**config.mk**
```make
export PLATFORM = ihp-sg13g2
export DESIGN_NAME = corner_packer
export DESIGN_NICKNAME = d
export VERILOG_FILES = /design/src/rtl/corner_pkg.sv /design/src/rtl/pack_fifo.sv /design/src/rtl/corner_packer.sv
export SDC_FILE = /design/constraint.sdc
export NUM_CORES = 2
export LEC_CHECK = 0
export ABC_CLOCK_PERIOD_IN_PS = 2260
export BUFFER_PORTS_ARGS = -buffer_cell sg13g2_buf_2
export CORE_MARGIN = 20
export CORE_UTILIZATION = 63
export CTS_BUF_LIST = sg13g2_buf_2 sg13g2_buf_4 sg13g2_buf_8
export DETAILED_ROUTE_END_ITERATION = 7
export PLACE_DENSITY = 0.87
export SLEW_MARGIN = 20
export SYNTH_ARGS = -nofsm -noshare
export SYNTH_HDL_FRONTEND = slang
export SYNTH_HIERARCHICAL = 1
export SYNTH_SLANG_ARGS = --single-unit
```
**constraint.sdc**
```tcl
create_clock -name c -period 2.26 [get_ports c]
set_clock_uncertainty 0.2 [all_clocks]
set_input_delay 0.226 -clock c [delete_from_list [all_inputs] [get_ports c]]
set_output_delay 0.226 -clock c [all_outputs]
set_load 0.02 [all_outputs]
```
**src/rtl/corner_pkg.sv**
```systemverilog
// Shared definitions for the corner packer: word layout, markers and FSM encoding.
package corner_pkg;

  localparam int unsigned CORNER_W = 32;
  localparam int unsigned LANES    = 4;
  localparam int unsigned WORD_W   = CORNER_W * LANES;

  localparam logic [CORNER_W-1:0] TRAILER_MARK = 32'hFFFF_FFFF;
  localparam logic [CORNER_W-1:0] PAD_WORD     = 32'h0;

  // Corner word: {cam, 2'b0, col[10:0], row[9:0], score[7:0]}
  localparam int unsigned SCORE_LSB = 0;
  localparam int unsigned SCORE_W   = 8;
  localparam int unsigned ROW_LSB   = 8;
  localparam int unsigned ROW_W     = 10;
  localparam int unsigned COL_LSB   = 18;
  localparam int unsigned COL_W     = 11;
  localparam int unsigned CAM_LSB   = 31;

  typedef enum logic [2:0] {
    IDLE  = 3'd0,
    RUN   = 3'd1,
    DRAIN = 3'd2,
    PAD   = 3'd3,
    TRAIL = 3'd4
  } state_e;

  function automatic logic [SCORE_W-1:0] corner_score(input logic [CORNER_W-1:0] w);
    return w[SCORE_LSB +: SCORE_W];
  endfunction

  function automatic logic [ROW_W-1:0] corner_row(input logic [CORNER_W-1:0] w);
    return w[ROW_LSB +: ROW_W];
  endfunction

  function automatic logic [COL_W-1:0] corner_col(input logic [CORNER_W-1:0] w);
    return w[COL_LSB +: COL_W];
  endfunction

  function automatic logic corner_cam(input logic [CORNER_W-1:0] w);
    return w[CAM_LSB];
  endfunction

  // Left-justify the n newest corners of acc (newest in the low lane) and zero-fill the rest.
  function automatic logic [WORD_W-1:0] pad_lanes(input logic [3*CORNER_W-1:0] acc,
                                                  input logic [1:0]            n);
    case (n)
      2'd1:    return {acc[31:0], PAD_WORD, PAD_WORD, PAD_WORD};
      2'd2:    return {acc[63:0], PAD_WORD, PAD_WORD};
      2'd3:    return {acc[95:0], PAD_WORD};
      default: return {PAD_WORD, PAD_WORD, PAD_WORD, PAD_WORD};
    endcase
  endfunction

  function automatic logic [WORD_W-1:0] trailer_word(input logic [15:0] frame,
                                                     input logic [31:0] cnt);
    return {TRAILER_MARK, 16'h0, frame, 32'h0, cnt};
  endfunction

endpackage

```
**src/rtl/pack_fifo.sv**
```systemverilog
// Synchronous show-ahead FIFO; a write while full succeeds only alongside a read.
module pack_fifo #(
  parameter  int unsigned DEPTH = 16,
  parameter  int unsigned WIDTH = 128,
  localparam int unsigned AW    = $clog2(DEPTH)
) (
  input  logic             clk,
  input  logic             rst,
  input  logic             wr_en,
  input  logic [WIDTH-1:0] wr_data,
  input  logic             rd_en,
  output logic [WIDTH-1:0] rd_data,
  output logic             full,
  output logic             empty,
  output logic [AW:0]      count
);

  logic [WIDTH-1:0] mem_q [DEPTH];
  logic [AW-1:0]    wr_ptr_q, wr_ptr_d;
  logic [AW-1:0]    rd_ptr_q, rd_ptr_d;
  logic [AW:0]      count_q, count_d;
  logic             wr_ok, rd_ok;

  assign full    = (count_q == (AW+1)'(DEPTH));
  assign empty   = (count_q == '0);
  assign count   = count_q;
  assign rd_data = empty ? '0 : mem_q[rd_ptr_q];

  assign rd_ok = rd_en & ~empty;
  assign wr_ok = wr_en & (~full | rd_ok);

  always_comb begin
    wr_ptr_d = wr_ptr_q;
    rd_ptr_d = rd_ptr_q;
    count_d  = count_q + (AW+1)'(wr_ok) - (AW+1)'(rd_ok);
    if (wr_ok) wr_ptr_d = wr_ptr_q + AW'(1);
    if (rd_ok) rd_ptr_d = rd_ptr_q + AW'(1);
  end

  always_ff @(posedge clk) begin
    if (rst) begin
      wr_ptr_q <= '0;
      rd_ptr_q <= '0;
      count_q  <= '0;
    end else begin
      wr_ptr_q <= wr_ptr_d;
      rd_ptr_q <= rd_ptr_d;
      count_q  <= count_d;
    end
  end

  // Storage is not reset; rd_data is gated to zero while empty.
  always_ff @(posedge clk) begin
    if (wr_ok) mem_q[wr_ptr_q] <= wr_data;
  end

endmodule

```
**src/rtl/corner_packer.sv**
```systemverilog
// Packs 32-bit corner words four per 128-bit FIFO entry, closing each frame with
// an optional zero-padded word and a trailer carrying frame number and corner count.
module corner_packer
  import corner_pkg::*;
#(
  parameter int unsigned DEPTH     = 16,
  parameter int unsigned FLUSH_DLY = 32
) (
  input  logic                c,
  input  logic                rst,
  input  logic                en,
  input  logic [CORNER_W-1:0] d,
  input  logic                dv,
  input  logic                fv,
  output logic [WORD_W-1:0]   q,
  output logic                qv,
  input  logic                q_rdy,
  output logic                overflow
);

  localparam int unsigned CW = $clog2(DEPTH) + 1;
  localparam int unsigned LW = CW + 1;
  localparam int unsigned TW = $clog2(FLUSH_DLY + 1);

  state_e                  state_q, state_d;
  logic [3*CORNER_W-1:0]   acc_q, acc_d;
  logic [1:0]              lane_q, lane_d;
  logic [31:0]             cnt_q, cnt_d;
  logic [15:0]             frame_q, frame_d;
  logic [TW-1:0]           timer_q, timer_d;
  logic                    ovf_q, ovf_d;
  logic                    fv_q;
  logic                    push_q, push_d;
  logic [WORD_W-1:0]       push_data_q, push_data_d;

  logic                    fifo_full, fifo_empty;
  logic [CW-1:0]           fifo_count;
  logic [LW-1:0]           level;
  logic                    fv_rise, fv_fall, pop, fifo_room, capture, accept, drop;

  pack_fifo #(
    .DEPTH (DEPTH),
    .WIDTH (WORD_W)
  ) u_fifo (
    .clk     (c),
    .rst     (rst),
    .wr_en   (push_q),
    .wr_data (push_data_q),
    .rd_en   (q_rdy),
    .rd_data (q),
    .full    (fifo_full),
    .empty   (fifo_empty),
    .count   (fifo_count)
  );

  assign qv       = ~fifo_empty;
  assign overflow = ovf_q;
  assign fv_rise  = fv & ~fv_q;
  assign fv_fall  = ~fv & fv_q;
  assign pop      = qv & q_rdy;

  // Occupancy one cycle ahead, counting the word still in the push register.
  assign level     = LW'(fifo_count) + LW'(push_q) - LW'(pop);
  assign fifo_room = push_q ? (level < LW'(DEPTH)) : (~fifo_full | pop);

  assign capture = en & dv & ((state_q == RUN) | (state_q == DRAIN));
  assign accept  = capture & fifo_room;
  assign drop    = capture & ~fifo_room;

  always_comb begin
    state_d     = state_q;
    acc_d       = acc_q;
    lane_d      = lane_q;
    cnt_d       = cnt_q;
    frame_d     = frame_q;
    timer_d     = timer_q;
    ovf_d       = ovf_q | drop;
    push_d      = 1'b0;
    push_data_d = push_data_q;

    if (accept) begin
      acc_d  = {acc_q[2*CORNER_W-1:0], d};
      lane_d = lane_q + 2'd1;
      cnt_d  = cnt_q + 32'd1;
      if (lane_q == 2'd3) begin
        push_d      = 1'b1;
        push_data_d = {acc_q, d};
      end
    end

    case (state_q)
      IDLE: begin
        if (fv_rise) begin
          state_d = RUN;
          cnt_d   = '0;
          lane_d  = '0;
          ovf_d   = 1'b0;
        end
      end
      RUN: begin
        if (fv_fall) begin
          state_d = DRAIN;
          timer_d = '0;
        end
      end
      DRAIN: begin
        timer_d = timer_q + TW'(1);
        // lane_d includes a corner accepted on this final cycle.
        if (timer_q == TW'(FLUSH_DLY - 1)) state_d = (lane_d != 2'd0) ? PAD : TRAIL;
      end
      PAD: begin
        if (fifo_room) begin
          push_d      = 1'b1;
          push_data_d = pad_lanes(acc_q, lane_q);
          lane_d      = '0;
          state_d     = TRAIL;
        end
      end
      TRAIL: begin
        if (fifo_room) begin
          push_d      = 1'b1;
          push_data_d = trailer_word(frame_q, cnt_q);
          frame_d     = frame_q + 16'd1;
          state_d     = IDLE;
        end
      end
      default: state_d = IDLE;
    endcase
  end

  // fv_q tracks fv through reset so a frame already in progress is not seen as a new edge.
  always_ff @(posedge c) begin
    fv_q <= fv;
    if (rst) begin
      state_q     <= IDLE;
      acc_q       <= '0;
      lane_q      <= '0;
      cnt_q       <= '0;
      frame_q     <= '0;
      timer_q     <= '0;
      ovf_q       <= 1'b0;
      push_q      <= 1'b0;
      push_data_q <= '0;
    end else begin
      state_q     <= state_d;
      acc_q       <= acc_d;
      lane_q      <= lane_d;
      cnt_q       <= cnt_d;
      frame_q     <= frame_d;
      timer_q     <= timer_d;
      ovf_q       <= ovf_d;
      push_q      <= push_d;
      push_data_q <= push_data_d;
    end
  end

endmodule
```
Word level (Yosys, flattened, before mapping). Memories as Yosys holds them, arrays and structs flattened. A register that Yosys moved wholly into a read port is not among the register bits. Index checks and enable logic that the tools add are counted.

Flip-flop bits (word level): 299. Bits in writable memories: 2048. Bits of input ports: 38. Output and inout port bits: 130. Logic and storage cells: 97. Memories: 1.

Add/sub/neg operators: 10. $lt $le $gt $ge: 1. Equal/unequal tests: 14. Mux-type cells: 34. Bitwise gates (word level): 16. Reductions and logical operators: 8.

Memory list: u_fifo.mem_q (depth 16, bits a word 128, rd ports 1, clocked after Yosys merged registers in 1, write ports 1, RTL line pack_fifo.sv:18) `logic [WIDTH-1:0] mem_q [DEPTH];`.

Operators by type and width (number): 2-to-1 mux 128 bit (5); case mux 128 bit (3 select lines) (1); case mux 128 bit (2 select lines) (1); 2-to-1 mux 32 bit (3); adder 32 x 1 -> 32 bit (second input constant) (1); 2-to-1 mux 3 bit (6); adder 16 x 1 -> 16 bit (second input constant) (1); case mux 3 bit (5 select lines) (1); case mux 6 bit (2 select lines) (1); 2-to-1 mux 1 bit (9); adder 4 x 1 -> 4 bit (second input constant) (2); bitwise AND 1 bit (8); 2-to-1 mux 4 bit (2); inequality test 2 bit (second input constant) (4); adder 5 x 1 -> 6 bit (1); adder 6 x 1 -> 6 bit (second input constant) (1); == test 3 x 2 -> 1 bit (second input constant) (2); == test 6 x 5 -> 1 bit (second input constant) (1); < comparator 6 x 5 -> 1 bit (second input constant) (1); 2-to-1 mux 2 bit (3); 2-to-1 mux 6 bit (1); subtractor 6 x 1 -> 6 bit (1); adder 5 x 1 -> 5 bit (1); == test 5 bit (second input constant) (1); other kinds (16) (25).

Longest topological paths before layout.
Depth in word-level cells: 12. Depth in mapped cells: 15.

Hierarchy. Netlist, hierarchy kept.

Modules (own cells, without submodules): pack_fifo (times used 1, cells an instance 5978, area an instance 174803.5 µm², seq. area each 101161.9 µm²); corner_packer (times used 1, cells an instance 1458, area an instance 25605.0 µm², seq. area each 14010.8 µm²).

Least setup slack after synthesis. Ideal clock, no wire load.

Kind: flip-flop to flip-flop. Start point: reg u_fifo.count_q[0] (netlist: u_fifo/count[0]). End point: reg push_data_q[103]. Data arrival time: 1637 ps. Data required time: 1931 ps. Path slack: 295 ps. Cell stages (with the launch flop): 16. Cell sequence: dfrbpq_1 > buf_8 > nor4_2 > buf_8 > nand2_1 > inv_1 > nand2b_2 > and4_1 > buf_2 > nor3_1 > buf_2 > buf_8 > buf_8 > mux2_1 > nand2_1 > o21ai_1.

Word-level cells in the longest chain between the ends: 10. Elaborated cells on any way between the ends: 15. Classes of those cells: 2 x add/sub; 1 x order compare; 1 x eq/ne; 5 x mux; 5 x bitwise; 1 x reduce/logical.

Ends and longest elaborated chain: start: declaration (RTL line pack_fifo.sv:21) `logic [AW:0] count_q, count_d;`; start signal: assignment (RTL line pack_fifo.sv:48) `count_q <= count_d;`; logical NOT 5 bit * (RTL line pack_fifo.sv:25) `assign empty = (count_q == '0);`; via fifo_empty (RTL line corner_packer.sv:36) `logic fifo_full, fifo_empty;`; inverter 1 bit * (RTL line corner_packer.sv:56) `assign qv = ~fifo_empty;`; bitwise AND 1 bit * (RTL line corner_packer.sv:60) `assign pop = qv & q_rdy;`; subtractor 6 x 1 -> 6 bit (RTL line corner_packer.sv:63) `assign level = LW'(fifo_count) + LW'(push_q) - LW'(pop);`; < comparator 6 x 5 -> 1 bit (RTL line corner_packer.sv:64) `assign fifo_room = push_q ? (level < LW'(DEPTH)) : (~fifo_full | pop);`; 2-to-1 mux 1 bit * (RTL line corner_packer.sv:64); bitwise AND 1 bit (RTL line corner_packer.sv:67) `assign accept = capture & fifo_room;`; 2-to-1 mux 128 bit (RTL line corner_packer.sv:81) `if (accept) begin`; 2-to-1 mux 128 bit (on tied branches) (RTL line corner_packer.sv:120, corner_packer.sv:112); case mux 128 bit (2 select lines) * (RTL line corner_packer.sv:91) `case (state_q)`; end signal: assignment (RTL line corner_packer.sv:153) `push_data_q <= push_data_d;`; end: declaration (RTL line corner_packer.sv:34) `logic [WORD_W-1:0] push_data_q, push_data_d;`.

Mark *: on every way through the listed nets, which the timed path passes. The rest lies on a longest branch. A chain may end at the register's enable or synchronous reset.

==> run summary <==
For this design the ratio of total power to cell area is 383 nW/um^2. The maximum buffer depth of the clock tree is 4. The synthesized area per cell is 27.0 um^2.

For the max-fanout violation count, the log shows 1. The CTS H-tree depth came out at 6. The count of nets left with antenna violations once routing finished came out at 0. CTS saw 2,351 sinks. In the synthesized netlist, the cells that appear most often are dfrbpq_1, mux2_1, mux4_1. Fraction of layout instances using a drive strength above 1: 0.127.

The synthesis-stage register bit count was 2,351. STA classifies the critical path startpoint as a flip-flop. Setup repair after global routing could not meet its margin everywhere.

The global routing stage identified its most utilized layer as Metal2. From left edge to right edge, the die measures 604 um. For the total DRC errors in the routed layout, the log shows 0. The critical path is of the reg2out type. The tools report the Metal4 track demand over resource as 0.0119. The register area came out at 115,000 um^2.

Cell accounting for the most synthesized area: dfrbpq_1. In this run the standard cell core region covers 315,000 um^2. The run gives 1.83 ns as the worst path required time. The count of maximum capacitance violations came out at 0.

The flow inserted 0 tap cells. VDD sags by at most 6.57 mV. In the final design database the tool counted 10,900 nets. Maximum number of pins on one net before global-route repair: 17. The global-route Metal2 utilization is 0.348, and the share of the yosys chip area belonging to registers is 0.575. The number of different library cells used by synthesis comes to 39. The later pin in the worst-skew pair is clocked with a latency of 0.53 ns.

The starting density of the core was 0.636. The congestion estimate from routability-driven global placement came to 0.491. The run gives 86 as the number of setup violations in the final report. The clock edge transition at the registers on the reported setup and hold paths came out at 0.03 ns. For this run, the leading register cell type out of synthesis is dfrbpq_1. For this block, the via count after detailed routing is 71,900. The die area was 365,000 um^2; the Yosys warning count was 4. After detailed routing, the average wire length per cell comes to 39.3 um. The tools report the top-level I/O count as 168. For the least setup slack across all paths after layout, the log shows -0.172 ns.

The number of standard-cell rows in the floorplan was 148; the worst slack on hold paths was 0.103 ns. The tools report the cell at the root of the clock tree as buf_8. The overall track demand over capacity in global routing came out at 0.141. After layout, the minimum clock period comes to 2.43 ns. The tools report the worst relative slew slack as 0.842. The run finished, with violations left. The Metal3 track demand over resource in global routing is 0.217. The filler cells instantiated in the layout total 10,700. The leakage power came out at 6920 nW. TritonCTS built the clock tree.

The starting DRC count in detailed routing was 5,053; the final cycle utilization of the critical path was 1.08. The area growth from synthesis to layout was 17.9%; the total global routing overflow was 0. STA puts the critical path data arrival time at 2.01 ns.

The min-delay analysis places its worst path in the category in2reg. The via count of the first global-routing pass is 73,300. Estimated wirelength of the detail-placed design: 297,000 um.

The routed design has 428,000 um of wire. The worst setup path is captured at an output pin. Port buffering added 167 buffers.

The number of hold violations in the final report is 0. The fraction of post-synthesis cell area in the top cell type by area came out at 0.575. The transition time at the pin with the least slew margin is 0.397 ns, and the number of iterations in the first detailed-routing pass is 5. The wire length of the first global-routing pass came out at 603,000 um.

In this run the cell area of the synthesized design comes to 200,000 um^2. Using the TritonRoute via totals, the vias-per-cell ratio works out to 6.59. The checks that failed: fanout limit, setup timing. The tools report the maximum clock frequency as 411 MHz.

For the max-slew violation count, the log shows 0. In the final layout, the multi-input gates occupy 73,300 um^2. The die boundary height is 604 um.

In the final timing run, aggregate negative setup slack is -3.76 ns. Yosys attributes the largest share of cell area to dfrbpq_1, mux2_1, mux4_1, buf_16, buf_1. The number of antenna violations at the first check in global routing is 4, and the maximum fanout count along the critical path is 6. Synthesis produced a netlist whose cell count is 7,436.

The most instantiated library cell after synthesis was dfrbpq_1. Buffers inserted during clock tree synthesis total 376.
==> repair_timing <==
action                                 4_1_cts  5_1_grt
gates resized for setup                    536      267
endpoints found under the hold margin      147        0
hold buffers                                38        0
setup buffers                               47      110
setup endpoints to repair                  167      323
pin swaps                                   85      119
==> kinds of logic (layout without fill, tap and decap cells) <==
| logic type | after synthesis | count (layout) | share of synthesized area |
|---|---|---|---|
| and+or+nand+nor | 752 | 752 | 0.0318 |
| DFF | 2351 | 2351 | 0.575 |
| buffers and inverters | 896 | 2010 | 0.0622 |
| muxes | 2656 | 2656 | 0.291 |
| other | 2 | 2353 | 0.0000724 |
| xor gates and xnor gates | 55 | 55 | 0.00398 |
| AOI/OAI and AO/OA | 724 | 724 | 0.0360 |
==> report_power, final <==
| group | switching, mW | internal (mW) | total (mW) |
|---|---|---|---|
| Combinational | 3.72 | 6.50 | 10.2 |
| Clock | 10.8 | 13.1 | 23.9 |
| Sequential | 0.106 | 56.4 | 56.5 |
==> final timing paths <==
path	from	endpoint	slack (ns)	cells after the start
max	flip-flop	q[122]	-0.17	7
min	d[22]	acc_q[22]	0.10	4
max reg2reg	u_fifo/count[3]	push_data_q[36]	0	13
min reg2reg	acc_q[64]	acc_q[64]	0.11	2
==> layout make-up <==
| cell class | instances | area share |
|---|---|---|
| Clock buffer | 401 | 0.0400 |
| Multi-Input combinational cell | 4187 | 0.310 |
| Timing Repair Buffer | 1545 | 0.0887 |
| Clock inverter | 5 | 0.000146 |
| Inverter | 59 | 0.00137 |
| Tie cell | 2351 | 0.0722 |
| Antenna cell | 2 | 0.0000461 |
| Sequential cell | 2351 | 0.487 |
==> worst max-delay path, stage by stage, from the launching register on <==
cell and delay [ns]:
dfrbpq_2 0.24, buf_16 0.11, buf_4 0.15, mux4_1 0.21
nor2b_1 0.20, a21oi_2 0.07, o21ai_1 0.31, buf_2 0.19
==> per-stage QoR <==
stage               total power [mW]  instance area [um^2]  setup WS, ns   util  cells
global placement                63.9                218000       -0.0448  0.692  10300
floorplan                       62.4                217000         0.295      -   9785
global route                    92.1                236000        -0.346  0.750  10900
detailed placement              63.9                218000        -0.148  0.692  10300
finish                          90.6                236000        -0.172  0.750  10900
CTS                             88.7                233000        -0.189  0.739  10800
==> per-layer routing <==
layer / vias to the layer above / share of wire / routed length, um
Metal5: - / 0.00095 / 408
Metal3: 2865 / 0.41 / 176000
Metal2: 34800 / 0.52 / 225000
Metal1: 34100 / - / -
Metal4: 63 / 0.062 / 26600
==> flip-flops by register name, indices dropped and copies added (netlist names), named ones only <==
signal	count
state_q	3
acc_q	96
timer_q	6
cnt_q	32
push_data_q	128
fv_q	1
frame_q	16
u_fifo/rd_ptr_q	4
overflow	1
u_fifo/wr_ptr_q	4
lane_q	2
u_fifo/count	5
u_fifo/mem_q	2048
push_q	1
==> layout by cell type, fill, tap and decap left out, drive strengths merged, types with 11 or more instances in the layout <==
cell type / netlist / final
tiehi: 2 / 2351
dfrbpq: 2351 / 2351
mux2: 2146 / 2146
buf: 837 / 1908
mux4: 510 / 510
nand2: 303 / 303
a21oi: 266 / 266
a22oi: 220 / 220
o21ai: 189 / 189
nor2: 140 / 140
nor2b: 138 / 138
inv: 59 / 64
a221oi: 43 / 43
dlygate4sd3: 0 / 38
xnor2: 31 / 31
nor3: 30 / 30
nand2b: 28 / 28
xor2: 24 / 24
nand3: 20 / 20
nand4: 18 / 18
and3: 16 / 16
and2: 14 / 14
nor4: 12 / 12
nand3b: 11 / 11
Power figures use the tool's default switching activity.
